--- src/rtl/pipe_control_unit.sv ---
// pipe_control_unit: pipelined opcode decoder. Decodes one opcode per cycle
// into a control word, carries it through ID/EX, EX/MEM and MEM/WB, and
// presents each field at the stage that consumes it. Handles stall, flush,
// the two-word LDM instruction, illegal opcodes and a retired counter.
//
// Handshake: a word on opcode is offered while instr_valid=1 and is consumed
// in exactly the cycles where accept=1 (accept = instr_valid & ~stall & ~flush).
// The front end must keep presenting the same word until it sees accept=1.
// imm_pending mirrors the FSM state (1 = IMM_WAIT) for observation.
module pipe_control_unit #(
  parameter int OPCODE_WIDTH   = 9,
  parameter int ALU_FUNC_WIDTH = 3,
  parameter int CNT_WIDTH      = 16
) (
  input  logic                      clk,
  input  logic                      rst,
  input  logic                      instr_valid,
  input  logic [OPCODE_WIDTH-1:0]   opcode,
  input  logic                      stall,
  input  logic                      flush,
  output logic                      accept,
  output logic                      imm_pending,
  output logic                      illegal,
  output logic                      ex_valid,
  output logic [ALU_FUNC_WIDTH-1:0] ex_alu_func,
  output logic                      ex_data_read,
  output logic                      ex_use_imm,
  output logic                      mem_valid,
  output logic                      mem_dmr,
  output logic                      mem_dmw,
  output logic                      wb_valid,
  output logic                      wb_data_write,
  output logic [CNT_WIDTH-1:0]      retired
);

  localparam logic [OPCODE_WIDTH-1:0] OP_NOP0  = OPCODE_WIDTH'(0);
  localparam logic [OPCODE_WIDTH-1:0] OP_LOAD  = OPCODE_WIDTH'(1);
  localparam logic [OPCODE_WIDTH-1:0] OP_STORE = OPCODE_WIDTH'(2);
  localparam logic [OPCODE_WIDTH-1:0] OP_ADD   = OPCODE_WIDTH'(3);
  localparam logic [OPCODE_WIDTH-1:0] OP_NOT   = OPCODE_WIDTH'(4);
  localparam logic [OPCODE_WIDTH-1:0] OP_NOP5  = OPCODE_WIDTH'(5);
  localparam logic [OPCODE_WIDTH-1:0] OP_LDM   = OPCODE_WIDTH'(6);

  typedef enum logic [0:0] {
    DECODE   = 1'b0,
    IMM_WAIT = 1'b1
  } state_t;

  // Full control word; a bubble is the all-zero value.
  typedef struct packed {
    logic                      valid;
    logic                      dmr;
    logic                      dmw;
    logic                      data_read;
    logic                      data_write;
    logic                      use_imm;
    logic [ALU_FUNC_WIDTH-1:0] alu_func;
  } ctrl_t;

  state_t state;
  state_t state_next;
  ctrl_t  dec;
  logic   dec_illegal;
  ctrl_t  id_ex;
  logic   ex_mem_valid, ex_mem_dmr, ex_mem_dmw, ex_mem_data_write;
  logic   mem_wb_valid, mem_wb_data_write;

  assign accept = instr_valid & ~stall & ~flush;

  // Decode the ID word and pick the next FSM state; anything not accepted is a bubble.
  always_comb begin
    dec         = '0;
    dec_illegal = 1'b0;
    state_next  = state;
    if (flush) begin
      state_next = DECODE;
    end else if (accept) begin
      if (state == IMM_WAIT) begin
        // Immediate word of LDM: never decoded as an opcode.
        dec.valid      = 1'b1;
        dec.data_write = 1'b1;
        dec.use_imm    = 1'b1;
        dec.alu_func   = ALU_FUNC_WIDTH'(3'b100);
        state_next     = DECODE;
      end else begin
        case (opcode)
          OP_LOAD: begin
            dec.valid      = 1'b1;
            dec.dmr        = 1'b1;
            dec.data_write = 1'b1;
            dec.alu_func   = ALU_FUNC_WIDTH'(3'b000);
          end
          OP_STORE: begin
            dec.valid     = 1'b1;
            dec.dmw       = 1'b1;
            dec.data_read = 1'b1;
            dec.alu_func  = ALU_FUNC_WIDTH'(3'b010);
          end
          OP_ADD: begin
            dec.valid      = 1'b1;
            dec.data_read  = 1'b1;
            dec.data_write = 1'b1;
            dec.alu_func   = ALU_FUNC_WIDTH'(3'b011);
          end
          OP_NOT: begin
            dec.valid      = 1'b1;
            dec.data_read  = 1'b1;
            dec.data_write = 1'b1;
            dec.alu_func   = ALU_FUNC_WIDTH'(3'b001);
          end
          OP_LDM:           state_next  = IMM_WAIT;
          OP_NOP0, OP_NOP5: dec_illegal = 1'b0;
          default:          dec_illegal = 1'b1;
        endcase
      end
    end
  end

  // FSM state with its registered outputs (imm_pending, illegal pulse).
  always_ff @(posedge clk or posedge rst) begin
    if (rst) begin
      state       <= DECODE;
      imm_pending <= 1'b0;
      illegal     <= 1'b0;
    end else begin
      state       <= state_next;
      imm_pending <= (state_next == IMM_WAIT);
      illegal     <= dec_illegal;
    end
  end

  // ID/EX takes the decoded word or a bubble every cycle; stall only withholds accept.
  always_ff @(posedge clk or posedge rst) begin
    if (rst) id_ex <= '0;
    else     id_ex <= dec;
  end

  // EX/MEM and MEM/WB always advance.
  always_ff @(posedge clk or posedge rst) begin
    if (rst) begin
      ex_mem_valid      <= 1'b0;
      ex_mem_dmr        <= 1'b0;
      ex_mem_dmw        <= 1'b0;
      ex_mem_data_write <= 1'b0;
      mem_wb_valid      <= 1'b0;
      mem_wb_data_write <= 1'b0;
    end else begin
      ex_mem_valid      <= id_ex.valid;
      ex_mem_dmr        <= id_ex.dmr;
      ex_mem_dmw        <= id_ex.dmw;
      ex_mem_data_write <= id_ex.data_write;
      mem_wb_valid      <= ex_mem_valid;
      mem_wb_data_write <= ex_mem_data_write;
    end
  end

  // Count instructions leaving WB; wraps naturally at the counter width.
  always_ff @(posedge clk or posedge rst) begin
    if (rst)               retired <= '0;
    else if (mem_wb_valid) retired <= retired + CNT_WIDTH'(1);
  end

  assign ex_valid      = id_ex.valid;
  assign ex_alu_func   = id_ex.alu_func;
  assign ex_data_read  = id_ex.data_read;
  assign ex_use_imm    = id_ex.use_imm;
  assign mem_valid     = ex_mem_valid;
  assign mem_dmr       = ex_mem_dmr;
  assign mem_dmw       = ex_mem_dmw;
  assign wb_valid      = mem_wb_valid;
  assign wb_data_write = mem_wb_data_write;

endmodule

--- config.mk ---
export PLATFORM = asap7
export DESIGN_NAME = pipe_control_unit
export DESIGN_NICKNAME = d
export VERILOG_FILES = /design/src/rtl/pipe_control_unit.sv
export SDC_FILE = /design/constraint.sdc
export NUM_CORES = 1
export LEC_CHECK = 0
export BUFFER_PORTS_ARGS = -buffer_cell BUFx2_ASAP7_75t_R
export CAP_MARGIN = 10
export CORE_MARGIN = 1
export CORE_UTILIZATION = 55
export CORNER = BC
export DETAILED_ROUTE_END_ITERATION = 8
export GPL_TIMING_DRIVEN = 1
export MAX_ROUTING_LAYER = M5
export PLACE_DENSITY = 0.91
export SYNTH_ARGS = -nofsm -noshare
export SYNTH_HDL_FRONTEND = slang
export SYNTH_SLANG_ARGS = --single-unit
--- constraint.sdc ---
# times in ps, capacitances in fF
create_clock -name clk -period 440 [get_ports clk]
set_clock_uncertainty 10 [all_clocks]
set_input_delay 0 -clock clk [delete_from_list [all_inputs] [get_ports clk]]
set_output_delay 0 -clock clk [all_outputs]
set_load 5 [all_outputs]
Word level (Yosys, flattened, before mapping)

Cells that the tools add are included.

Input bits: 14
Register bits after elaboration: 33
Bits in read-only memories: 0
Word-level logic and storage cells: 54
Bits in latches: 0
Bits in writable memories: 0
Memories kept: 0

$add $sub $neg: 1
Multiplexer cells: 21
Bitwise gates (word level): 4
Order comparisons: 0
Reduce and logical (&&, ||, !) cells: 6
Multipliers: 0
Shift operators: 0
Div/mod/pow operators: 0
Equality and inequality tests: 6

Operator list:

| operator                                                        | count |
|---|---|
| 9-bit by 3-bit == test with 1-bit output, second input constant | 3 |
| 9-bit by 2-bit == test with 1-bit output, second input constant | 2 |
| 9-bit two-way mux                                               | 2 |
| 16-bit by 1-bit adder with 16-bit output, second input constant | 1 |
| 1-bit two-way mux                                               | 16 |
| 9-bit by 1-bit == test with 1-bit output, second input constant | 1 |
| 9-bit zero test                                                 | 1 |
| 7-bit OR reduction                                              | 1 |
| 3-bit two-way mux                                               | 2 |
| 2-bit case mux with 3 select lines                              | 1 |
| 3-bit OR reduction                                              | 2 |
| 4-bit OR reduction                                              | 1 |
| 1-bit bitwise AND                                               | 2 |
| 1-bit NOT                                                       | 2 |
| 2-bit nonzero test                                              | 1 |

Depth between registers and ports, before layout

Depth after elaboration: 6
Gate-level depth with buffers: 5
Depth with buffers taken out: 4

Least setup slack after synthesis

Ideal clock, no wire load.

Path kind: register to register
Start point: reg retired[0]
End point: reg retired[12]
Path buffers: 1
Required time: 414.4 ps
Cell stages (with the launch flop): 6
Arrival time: 172.9 ps
Setup slack: 241.5 ps
Cell sequence: DFFASRHQNx1 -> OR4x2 -> OR4x1 -> BUFx6f -> OR4x1 -> XNOR2x1

Longest elaborated chain between the ends: 1

RTL lines:

| what                                     | line | source |
|---|---|---|
| start: declaration                       | 33   | `output logic [CNT_WIDTH-1:0] retired` |
| start signal: assignment                 | 160  | `else if (mem_wb_valid) retired <= retired + CNT_WIDTH'(1);` |
| 16-bit by 1-bit adder with 16-bit output | 160  |  |

No other way between the ends.
A chain may end at the register's enable or synchronous reset.

Worst setup path after layout

Start point: reg retired[0]
End point: reg retired[15]

Same word-level chain as after synthesis.

==> impl_metrics.toml <==
[synth]
synth_xor_area_share_pct = 8.72
yosys.area_share.simple_pct = 15.8
ys_ff_latch = 32
netlist_area_sq_um = 20.9
synth_cell_types = 25
yosys_warnings = 1
netlist_instances = 137
synth_compound_area_share_pct = 6.77
synth_comb_area_leader = "simple AND/OR/NAND/NOR gates"
synth_area_per_cell_sq_um = 0.153
synth_fa_ha_area_share_pct = 0
synth.yosys.seq_area_share_pct = 58.1

[sta]
relSlewSlack_pct = 42.0
fin_setup_tns_ps = 0
fmax_mhz = 4700
setup_violations = 0
hold_violations = 0
slew_viol_final = 0
tightest_slew_ps = 186
rsz0062_at_grt = "no"
period_share_pct = 48.3
period_needed_ps = 213

[global_routing]
grt_pass1_vias = 1438
grt_pass1_wl_microns = 600
grtUsageTotal_pct = 9.49
grt_max_degree = 33
gr-total-overflow = 0

[route]
wire_per_inst_microns = 1.26
vias = 1438
wirelength_microns = 356
dr.pass1.iters = 4
drt_iter0_markers = 45
route.detailed.drc = 0
drtAntennaViolNets = 0
avgViaCountPerCell = 5.10

[finish]
final_cell_mix = "72 x BUFx2, 40 x INVx1, 32 x DFFASRHQNx1, 32 x TIEHIx1, 11 x AND2x2"
layout.nets = 251
drive_gt1_share_pct = 43.7
antenna_cells = 0
mostFrequentLayoutCell = "BUFx2"
area_growth_pct = 37.7
ff_latch_area_sq_um = 12.1
num-fill-cells = 180
final_util_pct = 79.4
fin_cells = 282
multi_input_area_sq_um = 6.53

[die]
die_area_sq_um = 66.6
pin_count = 44
initial_utilization_pct = 57.6
die_y_microns = 8.16
num_rows = 22
die_w_microns = 8.16
coreArea_sq_um = 36.2

[cts]
hold_buffers = 23
clockBufferDepth = 2
clk_root_buffer_cell = "BUFx2"
cts_setup_buffers = 0
clkSinkCount = 32
cts_tree = "built"
insertion_delay_ps = 37
clkTransAtPathRegs_ps = 22
cts_made_buffers = 5
h-tree-depth = 2
cts_resized = 0

[place]
gp_congestion = 0.509
placed_cells_incl_taps = 250
port_buffers = 43
hpwl_microns = 262

[worst_setup_path]
endpoint_kind = "flip-flop"
start_kind = "flip-flop"
cp.required_ps = 454
critPathKind = "reg2reg"
arrival_ps = 226
path_max_fanout = 7

[job]
max_cap_viol_count = 0

[power_and_ir_drop]
leakagePower_nw = 13.6
vdd_drop_max_mv = 1.88
cellPowerDensity_nw_per_um2 = 5220

[hold_path]
min_path_type = "in2reg"

[status]
outcome = "finished clean"
==> final timing paths <==
path / from / end / slack (ps) / cells past startpoint
max: retired[0] / retired[15] / 227 / 4
min: opcode[3] / id_ex[4] / 1 / 5
max reg2reg: retired[0] / retired[15] / 227 / 4
min reg2reg: id_ex[4] / ex_mem_data_write / 19 / 1
max in group asynchronous: rst / retired[13] / 382 / 3
min in group asynchronous: rst / retired[11] / 8 / 3
==> routing by layer <==
layer	vias to the layer above	GRT usage [%]	routed length, microns	part of all wire [%]
M2	765	12.8	116	33
M4	25	3.47	29	8.1
M6	0	-	0	0
M1	573	-	-	-
M5	0	4.03	18	5.1
M3	75	15.4	192	54
M7	-	-	0	0
==> critical path: stages (launching register included) <==
cell and delay (ps):
DFFASRHQNx1 53, OR4x2 43, OR4x1 46, OR4x1 35, XNOR2x1 10
==> sequential cells by signal (all words and copies together) (netlist names) <==
name / count
ex_mem_data_write: 1
wb_data_write: 1
ex_alu_func: 3
state: 1
illegal: 1
wb_valid: 1
ex_data_read: 1
ex_valid: 1
mem_valid: 1
id_ex: 3
retired: 16
mem_dmw: 1
mem_dmr: 1
==> cells in the mapped netlist, drive strengths merged <==
master / number / share of area [%]
AND2: 11 / 4.6
AND3: 3 / 1.3
AND4: 3 / 1.5
AO21: 2 / 0.84
AO32: 1 / 0.56
BUF: 5 / 2.1
DFFASRHQN: 32 / 58
INV: 40 / 8.4
NAND2: 2 / 0.84
NOR2: 2 / 0.84
OA21: 3 / 1.5
OA211: 3 / 1.7
OAI21: 4 / 2.2
OR2: 2 / 0.84
OR3: 5 / 2.4
OR4: 6 / 3.0
OR5: 1 / 0.56
TIEHI: 1 / 0.21
XNOR2: 10 / 8.0
XOR2: 1 / 0.77
==> power by group <==
group / internal (W) / switching, W
Sequential: 0.0000593 / 0.000000264
Combinational: 0.00000707 / 0.0000100
Clock: 0.0000368 / 0.0000366
==> logic make-up (layout without fill, tap and decap cells) <==
group,count (synthesis),count (layout)
AOI/OAI and AO/OA,13,13
xor gates and xnor gates,11,11
buffers and inverters,45,115
DFF,32,32
other,1,32
and+or+nand+nor,35,35
==> final cells by class <==
cell class                 instances  share of cell area, %
sequential                        32                   42.2
multi-input combinational         59                   22.7
timing repair buffer              67                   17.0
inverter                          40                   6.08
tie                               32                   4.87
tap                               44                   4.46
clock buffer                       7                   2.48
clock inverter                     1                  0.253
==> per-stage QoR <==
step	cell area, sq um	power (W)	hold slack (ps)	setup slack [ps]
after detailed placement	26.2	0.0000749	7.71	234
after global placement	26.2	0.0000748	7.71	237
after global routing	28.8	0.000154	0.171	224
after floorplan	22.2	0.0000705	-11.1	242
after CTS	28.7	0.000150	0.141	228
final	28.8	0.000150	1.12	227
(Power assumes the default switching activity.)
